<file path="src/rtl/vec_mem_unit_if.sv">
// Decoder, vector/mask-register and memory-network signals of the vector memory unit.
// master = decoder/regfile/network side, slave = vec_mem_unit.
interface vec_mem_unit_if #(
   parameter int DATA_W = 32,
   parameter int ADDR_W = 9,
   parameter int IDX_W  = 6
);
   logic              start;
   logic              rw;
   logic [1:0]        mode;
   logic              mask_en;
   logic [ADDR_W-1:0] base;
   logic [ADDR_W-1:0] stride;
   logic [IDX_W:0]    vl;
   logic [IDX_W-1:0]  elem_index;
   logic              mask_bit;
   logic [DATA_W-1:0] vec_rdata;
   logic [DATA_W-1:0] idx_data;
   logic [DATA_W-1:0] vec_wdata;
   logic              vec_we;
   logic              mem_req;
   logic              mem_rw;
   logic [ADDR_W-1:0] mem_addr;
   logic [DATA_W-1:0] mem_wdata;
   logic              mem_ack;
   logic [DATA_W-1:0] mem_rdata;
   logic              mem_halt;
   logic              busy;
   logic              done;
   logic              err;

   modport master (
      output start, rw, mode, mask_en, base, stride, vl,
      output mask_bit, vec_rdata, idx_data, mem_ack, mem_rdata, mem_halt,
      input  elem_index, vec_wdata, vec_we, mem_req, mem_rw, mem_addr, mem_wdata,
      input  busy, done, err
   );

   modport slave (
      input  start, rw, mode, mask_en, base, stride, vl,
      input  mask_bit, vec_rdata, idx_data, mem_ack, mem_rdata, mem_halt,
      output elem_index, vec_wdata, vec_we, mem_req, mem_rw, mem_addr, mem_wdata,
      output busy, done, err
   );
endinterface

</file>
<file path="src/rtl/vec_mem_unit.sv">
// Vector load/store walker (unit, strided, indexed, masked): one network request per active element.
// Per element: store 2, load 3, masked-off 1 cycle; mem_halt stalls ISSUE, REQ waits for mem_ack.
module vec_mem_unit #(
   parameter int DATA_W = 32,
   parameter int ADDR_W = 9,
   parameter int VLEN   = 64,
   parameter int IDX_W  = $clog2(VLEN)
) (
   input  logic           i_clk,
   input  logic           i_rst_n,
   vec_mem_unit_if.slave  io_bus
);
   typedef enum logic [2:0] {S_IDLE, S_ISSUE, S_REQ, S_WB, S_FIN} state_t;

   localparam logic [1:0]     M_STRD = 2'b01;
   localparam logic [1:0]     M_IDX  = 2'b10;
   localparam logic [1:0]     M_ILL  = 2'b11;
   localparam logic [IDX_W:0] VL_MAX = (IDX_W+1)'(VLEN);

   state_t            r_state,     w_state;
   logic              r_rw,        w_rw;
   logic [1:0]        r_mode,      w_mode;
   logic              r_mask_en,   w_mask_en;
   logic [ADDR_W-1:0] r_base,      w_base;
   logic [ADDR_W-1:0] r_stride,    w_stride;
   logic [IDX_W:0]    r_vl,        w_vl;
   logic [ADDR_W-1:0] r_off,       w_off;
   logic [IDX_W-1:0]  r_idx,       w_idx;
   logic [DATA_W-1:0] r_vec_wdata, w_vec_wdata;
   logic              r_vec_we,    w_vec_we;
   logic              r_mem_req,   w_mem_req;
   logic [ADDR_W-1:0] r_mem_addr,  w_mem_addr;
   logic [DATA_W-1:0] r_mem_wdata, w_mem_wdata;
   logic              r_busy,      w_busy;
   logic              r_done,      w_done;
   logic              r_err,       w_err;

   logic              w_adv;
   logic              w_last;
   logic [IDX_W:0]    w_vl_in;
   logic [ADDR_W-1:0] w_addr;
   logic [ADDR_W-1:0] w_step;

   assign w_vl_in = (io_bus.vl > VL_MAX) ? VL_MAX : io_bus.vl;
   assign w_last  = ({1'b0, r_idx} == (r_vl - (IDX_W+1)'(1)));
   // Stride is ADDR_W wide, so modular addition already sign-extends it.
   assign w_step  = (r_mode == M_STRD) ? r_stride : ADDR_W'(1);
   assign w_addr  = (r_mode == M_IDX) ? (r_base + io_bus.idx_data[ADDR_W-1:0])
                                      : (r_base + r_off);

   always_comb begin
      w_state     = r_state;
      w_rw        = r_rw;
      w_mode      = r_mode;
      w_mask_en   = r_mask_en;
      w_base      = r_base;
      w_stride    = r_stride;
      w_vl        = r_vl;
      w_off       = r_off;
      w_idx       = r_idx;
      w_vec_wdata = r_vec_wdata;
      w_vec_we    = 1'b0;
      w_mem_req   = r_mem_req;
      w_mem_addr  = r_mem_addr;
      w_mem_wdata = r_mem_wdata;
      w_done      = 1'b0;
      w_err       = 1'b0;
      w_adv       = 1'b0;

      case (r_state)
         S_IDLE: begin
            if (io_bus.start) begin
               w_rw      = io_bus.rw;
               w_mode    = io_bus.mode;
               w_mask_en = io_bus.mask_en;
               w_base    = io_bus.base;
               w_stride  = io_bus.stride;
               w_vl      = w_vl_in;
               w_off     = '0;
               w_idx     = '0;
               if ((w_vl_in == '0) || (io_bus.mode == M_ILL)) begin
                  w_state = S_FIN;
                  w_done  = 1'b1;
                  w_err   = (io_bus.mode == M_ILL);
               end else begin
                  w_state = S_ISSUE;
               end
            end
         end
         S_ISSUE: begin
            if (r_mask_en && !io_bus.mask_bit) begin
               w_off = r_off + w_step;
               w_adv = 1'b1;
            end else if (!io_bus.mem_halt) begin
               w_state     = S_REQ;
               w_mem_req   = 1'b1;
               w_mem_addr  = w_addr;
               w_mem_wdata = io_bus.vec_rdata;
               w_off       = r_off + w_step;
            end
         end
         S_REQ: begin
            if (io_bus.mem_ack) begin
               w_mem_req = 1'b0;
               if (r_rw) begin
                  w_adv = 1'b1;
               end else begin
                  w_vec_wdata = io_bus.mem_rdata;
                  w_vec_we    = 1'b1;
                  w_state     = S_WB;
               end
            end
         end
         S_WB:    w_adv   = 1'b1;
         S_FIN:   w_state = S_IDLE;
         default: w_state = S_IDLE;
      endcase

      if (w_adv) begin
         if (w_last) begin
            w_state = S_FIN;
            w_done  = 1'b1;
         end else begin
            w_idx   = r_idx + IDX_W'(1);
            w_state = S_ISSUE;
         end
      end

      w_busy = (w_state != S_IDLE);
   end

   always_ff @(posedge i_clk or negedge i_rst_n) begin
      if (!i_rst_n) begin
         r_state     <= S_IDLE;
         r_rw        <= 1'b0;
         r_mode      <= '0;
         r_mask_en   <= 1'b0;
         r_base      <= '0;
         r_stride    <= '0;
         r_vl        <= '0;
         r_off       <= '0;
         r_idx       <= '0;
         r_vec_wdata <= '0;
         r_vec_we    <= 1'b0;
         r_mem_req   <= 1'b0;
         r_mem_addr  <= '0;
         r_mem_wdata <= '0;
         r_busy      <= 1'b0;
         r_done      <= 1'b0;
         r_err       <= 1'b0;
      end else begin
         r_state     <= w_state;
         r_rw        <= w_rw;
         r_mode      <= w_mode;
         r_mask_en   <= w_mask_en;
         r_base      <= w_base;
         r_stride    <= w_stride;
         r_vl        <= w_vl;
         r_off       <= w_off;
         r_idx       <= w_idx;
         r_vec_wdata <= w_vec_wdata;
         r_vec_we    <= w_vec_we;
         r_mem_req   <= w_mem_req;
         r_mem_addr  <= w_mem_addr;
         r_mem_wdata <= w_mem_wdata;
         r_busy      <= w_busy;
         r_done      <= w_done;
         r_err       <= w_err;
      end
   end

   assign io_bus.elem_index = r_idx;
   assign io_bus.vec_wdata  = r_vec_wdata;
   assign io_bus.vec_we     = r_vec_we;
   assign io_bus.mem_req    = r_mem_req;
   assign io_bus.mem_rw     = r_rw;
   assign io_bus.mem_addr   = r_mem_addr;
   assign io_bus.mem_wdata  = r_mem_wdata;
   assign io_bus.busy       = r_busy;
   assign io_bus.done       = r_done;
   assign io_bus.err        = r_err;
endmodule

</file>
<file path="src/flat_wrapper.sv">
// flat-port wrapper written by rule: the top's interface ports become plain ports
module vec_mem_unit_flat 
#(
   parameter int DATA_W = 32,
   parameter int ADDR_W = 9,
   parameter int VLEN   = 64,
   parameter int IDX_W  = $clog2(VLEN)
)
  (i_clk, i_rst_n, io_bus_start, io_bus_rw, io_bus_mode, io_bus_mask_en, io_bus_base, io_bus_stride, io_bus_vl, io_bus_mask_bit, io_bus_vec_rdata, io_bus_idx_data, io_bus_mem_ack, io_bus_mem_rdata, io_bus_mem_halt, io_bus_elem_index, io_bus_vec_wdata, io_bus_vec_we, io_bus_mem_req, io_bus_mem_rw, io_bus_mem_addr, io_bus_mem_wdata, io_bus_busy, io_bus_done, io_bus_err);
  vec_mem_unit_if #(.DATA_W(DATA_W), .ADDR_W(ADDR_W), .IDX_W(IDX_W)) io_bus_i ();
  input  logic i_clk;
  input  logic i_rst_n;
  input wire logic [$bits(io_bus_i.start)-1:0] io_bus_start;
  input wire logic [$bits(io_bus_i.rw)-1:0] io_bus_rw;
  input wire logic [$bits(io_bus_i.mode)-1:0] io_bus_mode;
  input wire logic [$bits(io_bus_i.mask_en)-1:0] io_bus_mask_en;
  input wire logic [$bits(io_bus_i.base)-1:0] io_bus_base;
  input wire logic [$bits(io_bus_i.stride)-1:0] io_bus_stride;
  input wire logic [$bits(io_bus_i.vl)-1:0] io_bus_vl;
  input wire logic [$bits(io_bus_i.mask_bit)-1:0] io_bus_mask_bit;
  input wire logic [$bits(io_bus_i.vec_rdata)-1:0] io_bus_vec_rdata;
  input wire logic [$bits(io_bus_i.idx_data)-1:0] io_bus_idx_data;
  input wire logic [$bits(io_bus_i.mem_ack)-1:0] io_bus_mem_ack;
  input wire logic [$bits(io_bus_i.mem_rdata)-1:0] io_bus_mem_rdata;
  input wire logic [$bits(io_bus_i.mem_halt)-1:0] io_bus_mem_halt;
  output wire logic [$bits(io_bus_i.elem_index)-1:0] io_bus_elem_index;
  output wire logic [$bits(io_bus_i.vec_wdata)-1:0] io_bus_vec_wdata;
  output wire logic [$bits(io_bus_i.vec_we)-1:0] io_bus_vec_we;
  output wire logic [$bits(io_bus_i.mem_req)-1:0] io_bus_mem_req;
  output wire logic [$bits(io_bus_i.mem_rw)-1:0] io_bus_mem_rw;
  output wire logic [$bits(io_bus_i.mem_addr)-1:0] io_bus_mem_addr;
  output wire logic [$bits(io_bus_i.mem_wdata)-1:0] io_bus_mem_wdata;
  output wire logic [$bits(io_bus_i.busy)-1:0] io_bus_busy;
  output wire logic [$bits(io_bus_i.done)-1:0] io_bus_done;
  output wire logic [$bits(io_bus_i.err)-1:0] io_bus_err;
  assign io_bus_i.start = io_bus_start;
  assign io_bus_i.rw = io_bus_rw;
  assign io_bus_i.mode = io_bus_mode;
  assign io_bus_i.mask_en = io_bus_mask_en;
  assign io_bus_i.base = io_bus_base;
  assign io_bus_i.stride = io_bus_stride;
  assign io_bus_i.vl = io_bus_vl;
  assign io_bus_i.mask_bit = io_bus_mask_bit;
  assign io_bus_i.vec_rdata = io_bus_vec_rdata;
  assign io_bus_i.idx_data = io_bus_idx_data;
  assign io_bus_i.mem_ack = io_bus_mem_ack;
  assign io_bus_i.mem_rdata = io_bus_mem_rdata;
  assign io_bus_i.mem_halt = io_bus_mem_halt;
  assign io_bus_elem_index = io_bus_i.elem_index;
  assign io_bus_vec_wdata = io_bus_i.vec_wdata;
  assign io_bus_vec_we = io_bus_i.vec_we;
  assign io_bus_mem_req = io_bus_i.mem_req;
  assign io_bus_mem_rw = io_bus_i.mem_rw;
  assign io_bus_mem_addr = io_bus_i.mem_addr;
  assign io_bus_mem_wdata = io_bus_i.mem_wdata;
  assign io_bus_busy = io_bus_i.busy;
  assign io_bus_done = io_bus_i.done;
  assign io_bus_err = io_bus_i.err;
  vec_mem_unit #(.DATA_W(DATA_W), .ADDR_W(ADDR_W), .VLEN(VLEN), .IDX_W(IDX_W)) u_core (.i_clk(i_clk), .i_rst_n(i_rst_n), .io_bus(io_bus_i));
endmodule
</file>
<file path="config.mk">
export PLATFORM = asap7
export DESIGN_NAME = vec_mem_unit_flat
export DESIGN_NICKNAME = d
export VERILOG_FILES = /design/src/rtl/vec_mem_unit_if.sv /design/src/rtl/vec_mem_unit.sv /design/src/flat_wrapper.sv
export SDC_FILE = /design/constraint.sdc
export NUM_CORES = 1
export LEC_CHECK = 0
export ABC_CLOCK_PERIOD_IN_PS = 362
export BUFFER_PORTS_ARGS = -buffer_cell BUFx4_ASAP7_75t_R
export CAP_MARGIN = 10
export CORE_MARGIN = 1.5
export CORE_UTILIZATION = 36
export CORNER = BC
export CTS_CLUSTER_DIAMETER = 8
export DETAILED_ROUTE_END_ITERATION = 6
export SLEW_MARGIN = 30
export SYNTH_ARGS = -nofsm -noshare
export SYNTH_HDL_FRONTEND = slang
export SYNTH_SLANG_ARGS = --single-unit
</file>
<file path="constraint.sdc">
# times in ps, capacitances in fF
create_clock -name i_clk -period 362 [get_ports i_clk]
set_clock_uncertainty 10 [all_clocks]
set_input_delay 108.6 -clock i_clk [delete_from_list [all_inputs] [get_ports i_clk]]
set_output_delay 108.6 -clock i_clk [all_outputs]
set_load 3 [all_outputs]
</file>
==> flow_summary.json, run 1 <==
{
  "grt_pass1_vias": 6779,
  "cap_violations": 0,
  "ys_types": 44,
  "final_antenna_net_count": 0,
  "arrival_ps": 379,
  "path_class": "reg -> reg",
  "synth_seq_cells": 124,
  "synthArstFlopShare_pct": 100,
  "hpwl_um": 1810,
  "post-route-min-period_ps": 343,
  "cts_setup_buffers": 0,
  "start_kind": "register",
  "pin_count": 216,
  "setup_violations": 0,
  "hold_viol_final": 0,
  "drc_errors": 0,
  "grt_pass1_wl_um": 3660,
  "cts_tree": "done",
  "cts_hold_buf": 0,
  "drtIter0Drc": 179,
  "die-width_um": 19.6,
  "cts_root_buffer": "BUFx4",
  "cp_max_fo": 17,
  "syn_area_per_cell_um2": 0.139,
  "hp-class": "reg -> reg",
  "crit_path_end_kind": "register",
  "die_y_um": 19.6,
  "setup_ws_ps": 18.9,
  "rows": 60,
  "htree_num_levels": 4,
  "place_ws_ps": -19.6,
  "cts_sinks": 124,
  "fin_crit_sh_pct": 94.8,
  "start_util_pct": 36.9,
  "syn_area_um2": 98.9,
  "outcome": "finished clean",
  "port-buffer-count": 192,
  "synth_top_cells_by_count": "AO21x1 (128), INVx1 (127), DFFASRHQNx1 (124), NOR2x1 (56), AND3x1 (54)",
  "synth_ff_type": "DFFASRHQNx1",
  "reg2reg_slack_ps": 19,
  "fillers": 1498,
  "p_per_area_nw_per_um2": 27100,
  "synth_warnings": 1,
  "multi_input_area_um2": 43.3,
  "power.leakage_nw": 69.2,
  "tightestPinTransition_ps": 122,
  "ctsResizeCount": 0,
  "seqCellArea_um2": 47.0,
  "nets": 1166,
  "clkTransAtPathRegs_ps": 12,
  "antennaDiodeCount": 0,
  "wl_per_cell_um": 2.04,
  "fmax_mhz": 2910,
  "design.core.area_um2": 268,
  "synth_area_leaders": "DFFASRHQNx1 (48%), AO21x1 (11%), INVx1 (5.6%)",
  "synth.top_cell.area_share_pct": 47.5,
  "p_total_mw": 3.58,
  "drive_gt1_share_pct": 34.7,
  "routabilityCongestion": 0.527,
  "clock_latency_ps": 63,
  "final_max_slew_viol_count": 0,
  "via_per_inst": 6.38,
  "track_usage_pct": 7.42,
  "grt_max_degree": 57,
  "max-vdd-ir-drop_uv": 8700,
  "grt_overflow_total": 0,
  "yosys.cell_count.top_type": "AO21x1",
  "synth_area_leader_cell": "DFFASRHQNx1",
  "critPathRequiredTime_ps": 398,
  "hold_slack_ps": 38.0,
  "area_growth_pct": 33.5,
  "ys_seq_area_share_pct": 47.5,
  "cts_max_path_buffers": 2,
  "vias": 7424,
  "relSlewSlack_pct": 62.0,
  "rsz0062_at_grt": "false",
  "dieArea_um2": 383,
  "drt-total-wl_um": 2370,
  "synth_cells": 714,
  "numCtsBuffers": 17,
  "first_pass_iters": 3
}
-- cell usage in the layout (no fill, tap or decap), drive strengths merged, types with 3 or more instances in the layout --
cell type,count
OA21,22
OA22,3
OA211,6
OA31,3
OR3,22
XNOR2,20
AOI21,4
TIEHI,124
XOR2,9
FA,5
DFFASRHQN,124
AND3,55
INV,137
OAI21,8
NAND2,11
NOR2,57
AND2,27
AO21,128
OR2,10
OR4,9
BUF,232
AO221,3
MAJ,8
-- worst paths after layout --
kind	cells past startpoint	startpoint	to
worst max-delay path	13	u_core.r_mode[1]	u_core.io_bus.mem_addr[8]
worst min-delay path	2	u_core.io_bus.mem_wdata[16]	u_core.io_bus.mem_wdata[16]
worst max register to register	13	u_core.r_mode[1]	u_core.io_bus.mem_addr[8]
worst min register to register	2	u_core.io_bus.mem_wdata[16]	u_core.io_bus.mem_wdata[16]
max in group asynchronous	2	i_rst_n	u_core.io_bus.vec_wdata[4]
min in group asynchronous	1	i_rst_n	u_core.io_bus.elem_index[0]
-- sequential cells by signal, summed over array words and instances, names as in the netlist --
signal	flops
u_core.r_mask_en	1
u_core.io_bus.vec_wdata	32
u_core.io_bus.elem_index	6
u_core.io_bus.mem_rw	1
u_core.r_mode	2
u_core.r_off	9
u_core.io_bus.vec_we	1
u_core.io_bus.done	1
u_core.io_bus.mem_addr	9
u_core.io_bus.mem_wdata	32
u_core.io_bus.mem_req	1
u_core.r_stride	9
u_core.r_base	9
u_core.io_bus.busy	1
u_core.r_state	2
u_core.io_bus.err	1
u_core.r_vl	7
-- stage by stage --
stage / util (%) / TNS, ps / cells / area (µm²)
after global placement: 47.2 / -23.2 / 1131 / 126
after CTS: 49.3 / 0 / 1163 / 132
after global routing: 49.3 / 0 / 1163 / 132
after detailed placement: 47.2 / -27.4 / 1131 / 126
final: 49.3 / 0 / 1163 / 132
after floorplan: - / -2.27 / 837 / 104
-- area by class of cell --
type	instances	area share, %
sequential	124	35.6
clock buffer	23	3.48
tap	120	2.65
timing repair buffer	209	16.2
inverter	129	4.34
tie	124	4.11
clock inverter	9	0.817
multi-input combinational	425	32.8
-- logic make-up after synthesis --
| logic type | after synthesis | synth area share, % |
|---|---|---|
| buffers and inverters | 164 | 8.71 |
| other | 1 | 0.0442 |
| AND/OR/NAND/NOR | 198 | 18.2 |
| AO/OA/AOI/OAI | 185 | 18.7 |
| flip-flops | 124 | 47.5 |
| XOR/XNOR | 29 | 4.73 |
| adder cells (fa/ha/maj) | 13 | 2.09 |
-- critical path, stage by stage, from the launching register on --
cell and delay [ps]:
DFFASRHQNx1 45, INVx2 25, NAND2x1 28, OAI21x1 21, MAJx2 21, MAJx2 19, INVx2 7, FAx1 25
OA31x2 31, OA31x2 21, MAJx2 18, MAJx2 17, XNOR2x2 20, AO21x1 13
-- routing by layer --
metal  vias to the layer above  track usage [%]  wire length, µm
M1                        2815                -                -
M2                        4069             17.3              966
M3                         407             13.7             1060
M4                         131             2.39              191
M5                           2             3.44              155
M6                           0                0                0
M7                           -                0                0
-- power breakdown --
group	switching, mW	leakage (nW)	internal [mW]
sequential	0.198	14.2	0.854
clock	0.239	5.03	0.370
combinational	0.886	49.9	1.04
total	1.32	69.2	2.26
Note: power is estimated with default switching activity, not from simulation.
==> run 2: changes to the inputs <==
--- a/config.mk
+++ b/config.mk
@@ -5,6 +5,7 @@
 export SDC_FILE = /design/constraint.sdc
 export NUM_CORES = 1
 export LEC_CHECK = 0
+export ABC_AREA = 1
 export ABC_CLOCK_PERIOD_IN_PS = 362
 export BUFFER_PORTS_ARGS = -buffer_cell BUFx4_ASAP7_75t_R
 export CAP_MARGIN = 10
==> flow_summary.json, run 2 <==
{
  "outcome": "finished clean",
  "nets": 1191,
  "yosys.cell_count.top_type": "INVx1",
  "vias": 7249,
  "via_per_inst": 6.09,
  "routabilityCongestion": 0.539,
  "intPower_mw": 2.06,
  "tightestPinTransition_ps": 193,
  "syn_area_per_cell_um2": 0.137,
  "layout_common_cells": "BUFx4 (193), INVx1 (134), DFFASRHQNx1 (124), TIEHIx1 (124), AO21x1 (102)",
  "synth_warnings": 1,
  "grt_pass1_wl_um": 3570,
  "die-width_um": 19.8,
  "design.core.area_um2": 276,
  "crit_path_top_delay_cell": "DFFASRHQNx1",
  "drt-total-wl_um": 2260,
  "dieArea_um2": 391,
  "setup_violations": 0,
  "placed_cell_area_um2": 128,
  "p_per_area_nw_per_um2": 26700,
  "wl_per_cell_um": 1.90,
  "rsz0062_at_grt": "false",
  "layout_commonest_cell": "BUFx4",
  "cp_max_fo": 12,
  "p_switching_mw": 1.49,
  "cts_hold_buf": 0,
  "final_antenna_net_count": 0,
  "crit_family": "simple AND/OR/NAND/NOR gates",
  "ys_seq_area_share_pct": 46.5,
  "cts_tree": "done",
  "cts_setup_buffers": 0,
  "path_class": "reg -> reg",
  "p_comb_share_pct": 54.9,
  "pin_count": 216,
  "synth_top_cells_by_count": "INVx1 (134), DFFASRHQNx1 (124), AO21x1 (102), NOR2x1 (87), NAND2x1 (65)",
  "port-buffer-count": 192,
  "start_kind": "register",
  "track_usage_pct": 7.13,
  "start_util_pct": 36.7,
  "drive_gt1_share_pct": 27.4,
  "hold_slack_ps": 29.2,
  "drc_errors": 0,
  "critPathRequiredTime_ps": 398,
  "htree_num_levels": 4,
  "hp-class": "reg -> reg",
  "critPathMaxStageDelay_ps": 61,
  "syn_area_um2": 101,
  "final_area_um2": 133,
  "final_max_slew_viol_count": 0,
  "arrival_ps": 334,
  "dp.cells": 1158,
  "power_frac_clock_pct": 15.6,
  "hold_viol_final": 0,
  "die_y_um": 19.8,
  "antennaDiodeCount": 0,
  "crit_path_end_kind": "register",
  "post-route-min-period_ps": 298,
  "fin_crit_sh_pct": 82.2,
  "cap_violations": 0,
  "relSlewSlack_pct": 39.6,
  "clock_latency_ps": 63,
  "drtIter0Drc": 161,
  "synth_area_leader_cell": "DFFASRHQNx1",
  "final_cells": 1190,
  "synth_area_leaders": "DFFASRHQNx1 (46%), AO21x1 (8.8%), NOR2x1 (7.5%)",
  "first_pass_iters": 3,
  "cts_sinks": 124,
  "grt_max_degree": 66,
  "synth_ff_type": "DFFASRHQNx1",
  "hpwl_um": 1760,
  "switching_share_pct": 42.0,
  "cts_root_buffer": "BUFx4",
  "synth.top_cell.area_share_pct": 46.5,
  "path_buf_inv": 1,
  "clkTransAtPathRegs_ps": 12,
  "ctsResizeCount": 0,
  "synth_seq_cells": 124,
  "numCtsBuffers": 17,
  "cp_cell_sequence": "NOR2x2, NAND2x1, AOI21x1, NOR2x1, AOI21x1, FAx1, INVx1, NOR2x1, OAI21x1, AOI21x1, XOR2x2, OAI21x1",
  "synth_cells": 739,
  "power.leakage_nw": 67.0,
  "fmax_mhz": 3360,
  "grt_overflow_total": 0,
  "seq_power_share_pct": 29.5,
  "cts_max_path_buffers": 2,
  "max-vdd-ir-drop_uv": 5250,
  "crit_path_frequent_cell": "AOI21x1",
  "grt_pass1_vias": 6754,
  "rows": 61,
  "tns_ps": 0,
  "ys_types": 39,
  "area_growth_pct": 32.0,
  "synthArstFlopShare_pct": 100
}
## run 2: layout make-up
type                            instances  area [µm²]
Timing Repair Buffer                  204        20.8
Tap cell                              122        3.56
Clock inverter                         14        1.76
Tie cell                              124        5.42
Fill cell                            1517         142
Inverter                              141        6.37
Clock buffer                           18        3.54
Sequential cell                       124        47.0
Multi-Input combinational cell        443        45.1
## run 2: worst paths after layout
check,startpoint,to,slack (ps),cells after the start
setup / recovery,u_core.r_mode[1],u_core.io_bus.mem_addr[8],64,12
hold reg to reg,u_core.io_bus.mem_req,u_core.io_bus.mem_req,29,1
setup reg to reg,u_core.r_mode[1],u_core.io_bus.mem_addr[8],64,12
max in group asynchronous,i_rst_n,u_core.r_base[8],188,2
min in group asynchronous,i_rst_n,u_core.io_bus.elem_index[0],37,1
hold / removal,u_core.io_bus.mem_req,u_core.io_bus.mem_req,29,1
## run 2: kinds of logic after synthesis
| logic type | Yosys count | synth area share [%] |
|---|---|---|
| other cells | 1 | 0.0432 |
| buf+inv | 171 | 8.97 |
| xor+xnor | 15 | 2.42 |
| simple gates | 240 | 22.7 |
| compound gates | 181 | 18.1 |
| fa+ha+maj | 7 | 1.27 |
| flops | 124 | 46.5 |
## run 2: routing by layer
metal  global-route usage (%)  up-vias  wire length (µm)
M1                          -     2816                 -
M2                       17.8     3975               968
M3                       12.5      347               965
M4                       2.48      111               199
M5                       2.63        0               128
M6                          0        0                 0
M7                          0        -                 0
## run 2: power by group through the flow
| stage | Combinational [mW] | Sequential, mW | Clock [mW] |
|---|---|---|---|
| after floorplan | 1.53 | 1.03 | 0 |
| after global placement | 1.96 | 1.06 | 0 |
| after global routing | 2.06 | 1.07 | 0.580 |
| after detailed placement | 1.96 | 1.06 | 0 |
| final | 1.95 | 1.05 | 0.554 |
| after CTS | 1.97 | 1.05 | 0.562 |
## run 2: metrics by stage
step / total power [mW] / util, % / setup WS (ps)
finish: 3.56 / 48.4 / 64.5
global placement: 3.02 / 46.5 / 45.3
CTS: 3.59 / 48.4 / 62.0
global route: 3.70 / 48.4 / 50.7
floorplan: 2.57 / - / 74.7
detailed placement: 3.03 / 46.5 / 45.2
==> run 3: changes to the inputs <==
--- a/config.mk
+++ b/config.mk
@@ -6,7 +6,7 @@
 export NUM_CORES = 1
 export LEC_CHECK = 0
 export ABC_AREA = 1
-export ABC_CLOCK_PERIOD_IN_PS = 362
+export ABC_CLOCK_PERIOD_IN_PS = 300
 export BUFFER_PORTS_ARGS = -buffer_cell BUFx4_ASAP7_75t_R
 export CAP_MARGIN = 10
 export CORE_MARGIN = 1.5
==> constraint.sdc (replaced) <==
# times in ps, capacitances in fF
create_clock -name i_clk -period 300 [get_ports i_clk]
set_clock_uncertainty 10 [all_clocks]
set_input_delay 90 -clock i_clk [delete_from_list [all_inputs] [get_ports i_clk]]
set_output_delay 90 -clock i_clk [all_outputs]
set_load 3 [all_outputs]
==> flow_summary.json, run 3 (synthesis gave the netlist of run 2 again) <==
{
  "grt_overflow_total": 0,
  "numCtsBuffers": 17,
  "critPathRequiredTime_ps": 336,
  "clock_latency_ps": 63,
  "design.core.area_um2": 276,
  "die-width_um": 19.8,
  "drtIter0Drc": 172,
  "rsz0062_at_grt": "false",
  "arrival_ps": 322,
  "drc_errors": 0,
  "htree_num_levels": 4,
  "p_per_area_nw_per_um2": 32200,
  "antennaDiodeCount": 0,
  "clkTransAtPathRegs_ps": 12,
  "setup_violations": 0,
  "fin_crit_sh_pct": 95.2,
  "grt_pass1_wl_um": 3530,
  "cap_violations": 0,
  "rows": 61,
  "grt_pass1_vias": 6715,
  "min_to": "u_core.io_bus.mem_req",
  "hp-class": "reg -> reg",
  "placed_cell_area_um2": 129,
  "cts_root_buffer": "BUFx4",
  "drive_gt1_share_pct": 27.6,
  "vias": 7188,
  "multi_input_area_um2": 45.1,
  "layout_common_cells": "BUFx4 (193), INVx1 (134), DFFASRHQNx1 (124), TIEHIx1 (124), AO21x1 (102)",
  "die_y_um": 19.8,
  "grt_max_degree": 66,
  "cts_max_path_buffers": 2,
  "routabilityCongestion": 0.537,
  "start_kind": "register",
  "power.leakage_nw": 67.5,
  "final_cells": 1193,
  "pin_count": 216,
  "p_total_mw": 4.32,
  "path_class": "reg -> reg",
  "reg2reg_slack_ps": 15,
  "cts_hold_buf": 0,
  "nets": 1194,
  "tightestPinTransition_ps": 235,
  "worstHoldPathCells": 1,
  "final_max_slew_viol_count": 0,
  "tns_ps": 0,
  "cp_max_fo": 7,
  "dieArea_um2": 391,
  "crit_path_end_kind": "register",
  "area_growth_pct": 32.5,
  "wl_per_cell_um": 1.89,
  "fmax_mhz": 3500,
  "cts_setup_buffers": 0,
  "outcome": "finished clean",
  "port-buffer-count": 192,
  "final_antenna_net_count": 0,
  "reg2reg_depth": 13,
  "hold_slack_ps": 30.0,
  "hold_start": "u_core.io_bus.mem_req",
  "final_area_um2": 134,
  "via_per_inst": 6.03,
  "dp.cells": 1161,
  "first_pass_iters": 4,
  "seqCellArea_um2": 47.0,
  "track_usage_pct": 7.10,
  "start_util_pct": 36.7,
  "max-vdd-ir-drop_uv": 7130,
  "hpwl_um": 1760,
  "cts_tree": "done",
  "cts_sinks": 124,
  "fillers": 1506,
  "drt-total-wl_um": 2260,
  "ctsResizeCount": 0,
  "r2r-start": "u_core.r_mode[1]",
  "relSlewSlack_pct": 26.7,
  "r2r_end": "u_core.io_bus.mem_addr[8]",
  "post-route-min-period_ps": 285,
  "layout_commonest_cell": "BUFx4",
  "hold_viol_final": 0
}
-- run 3: cell types whose count changed in the layout (fill, tap and decap cells not counted), sizes merged --
| cell | before | now |
|---|---|---|
| INV | 153 | 152 |
| BUF | 222 | 226 |
-- run 3: critical path, stage by stage (launching register included) --
cell         delay [ps]
DFFASRHQNx1          60
INVx5                15
NAND2x2              21
NAND2x1              14
AOI21x1              17
NAND2x1              10
AOI21x1              15
FAx1                 18
INVx1                18
NOR2x1               14
OAI21x1              15
AOI21x1              11
XOR2x2               21
OAI21x1               8
-- run 3: per-layer routing --
layer / share of wire [%] / vias to the layer above / wire (µm) / track usage (%)
M1: - / 2823 / - / -
M2: 42 / 3875 / 948 / 17.4
M3: 43 / 364 / 964 / 12.6
M4: 9.3 / 126 / 211 / 2.37
M5: 5.9 / 0 / 134 / 2.88
M6: 0 / 0 / 0 / 0
M7: 0 / - / 0 / 0
-- run 3: how the worst max path moves through the flow --
stage / from / endpoint / slack [ps] / depth (start not counted)
final: u_core.r_mode[1] / u_core.io_bus.mem_addr[8] / 15 / 13
after global routing: u_core.r_mode[1] / u_core.io_bus.mem_addr[8] / 2 / 13
after CTS: u_core.r_mode[1] / u_core.io_bus.mem_addr[8] / 14 / 13
after detailed placement: io_bus_idx_data[0] / u_core.io_bus.mem_addr[8] / 11 / 12
after global placement: io_bus_idx_data[0] / u_core.io_bus.mem_addr[8] / 12 / 12
after floorplan: u_core.r_mode[1] / u_core.io_bus.mem_addr[8] / 13 / 14
-- run 3: metrics by stage --
step / utilization [%] / worst slack, ps
finish: 48.6 / 14.5
global route: 48.6 / 2.27
CTS: 48.6 / 13.6
detailed placement: 46.6 / 11.4
global placement: 46.6 / 11.5
floorplan: - / 12.7
-- run 3: area by class of cell --
cell class / count / area share (%)
tap: 122 / 2.65
tie: 124 / 4.05
clock inverter: 13 / 1.26
clock buffer: 19 / 2.82
inverter: 141 / 4.75
sequential: 124 / 35.1
timing repair buffer: 207 / 15.8
multi-input combinational: 443 / 33.6
-- run 3: report_power, final --
group	switching (mW)	internal (mW)	total, mW
registers	0.240	1.03	1.27
logic	1.25	1.11	2.36
clock network	0.304	0.383	0.687
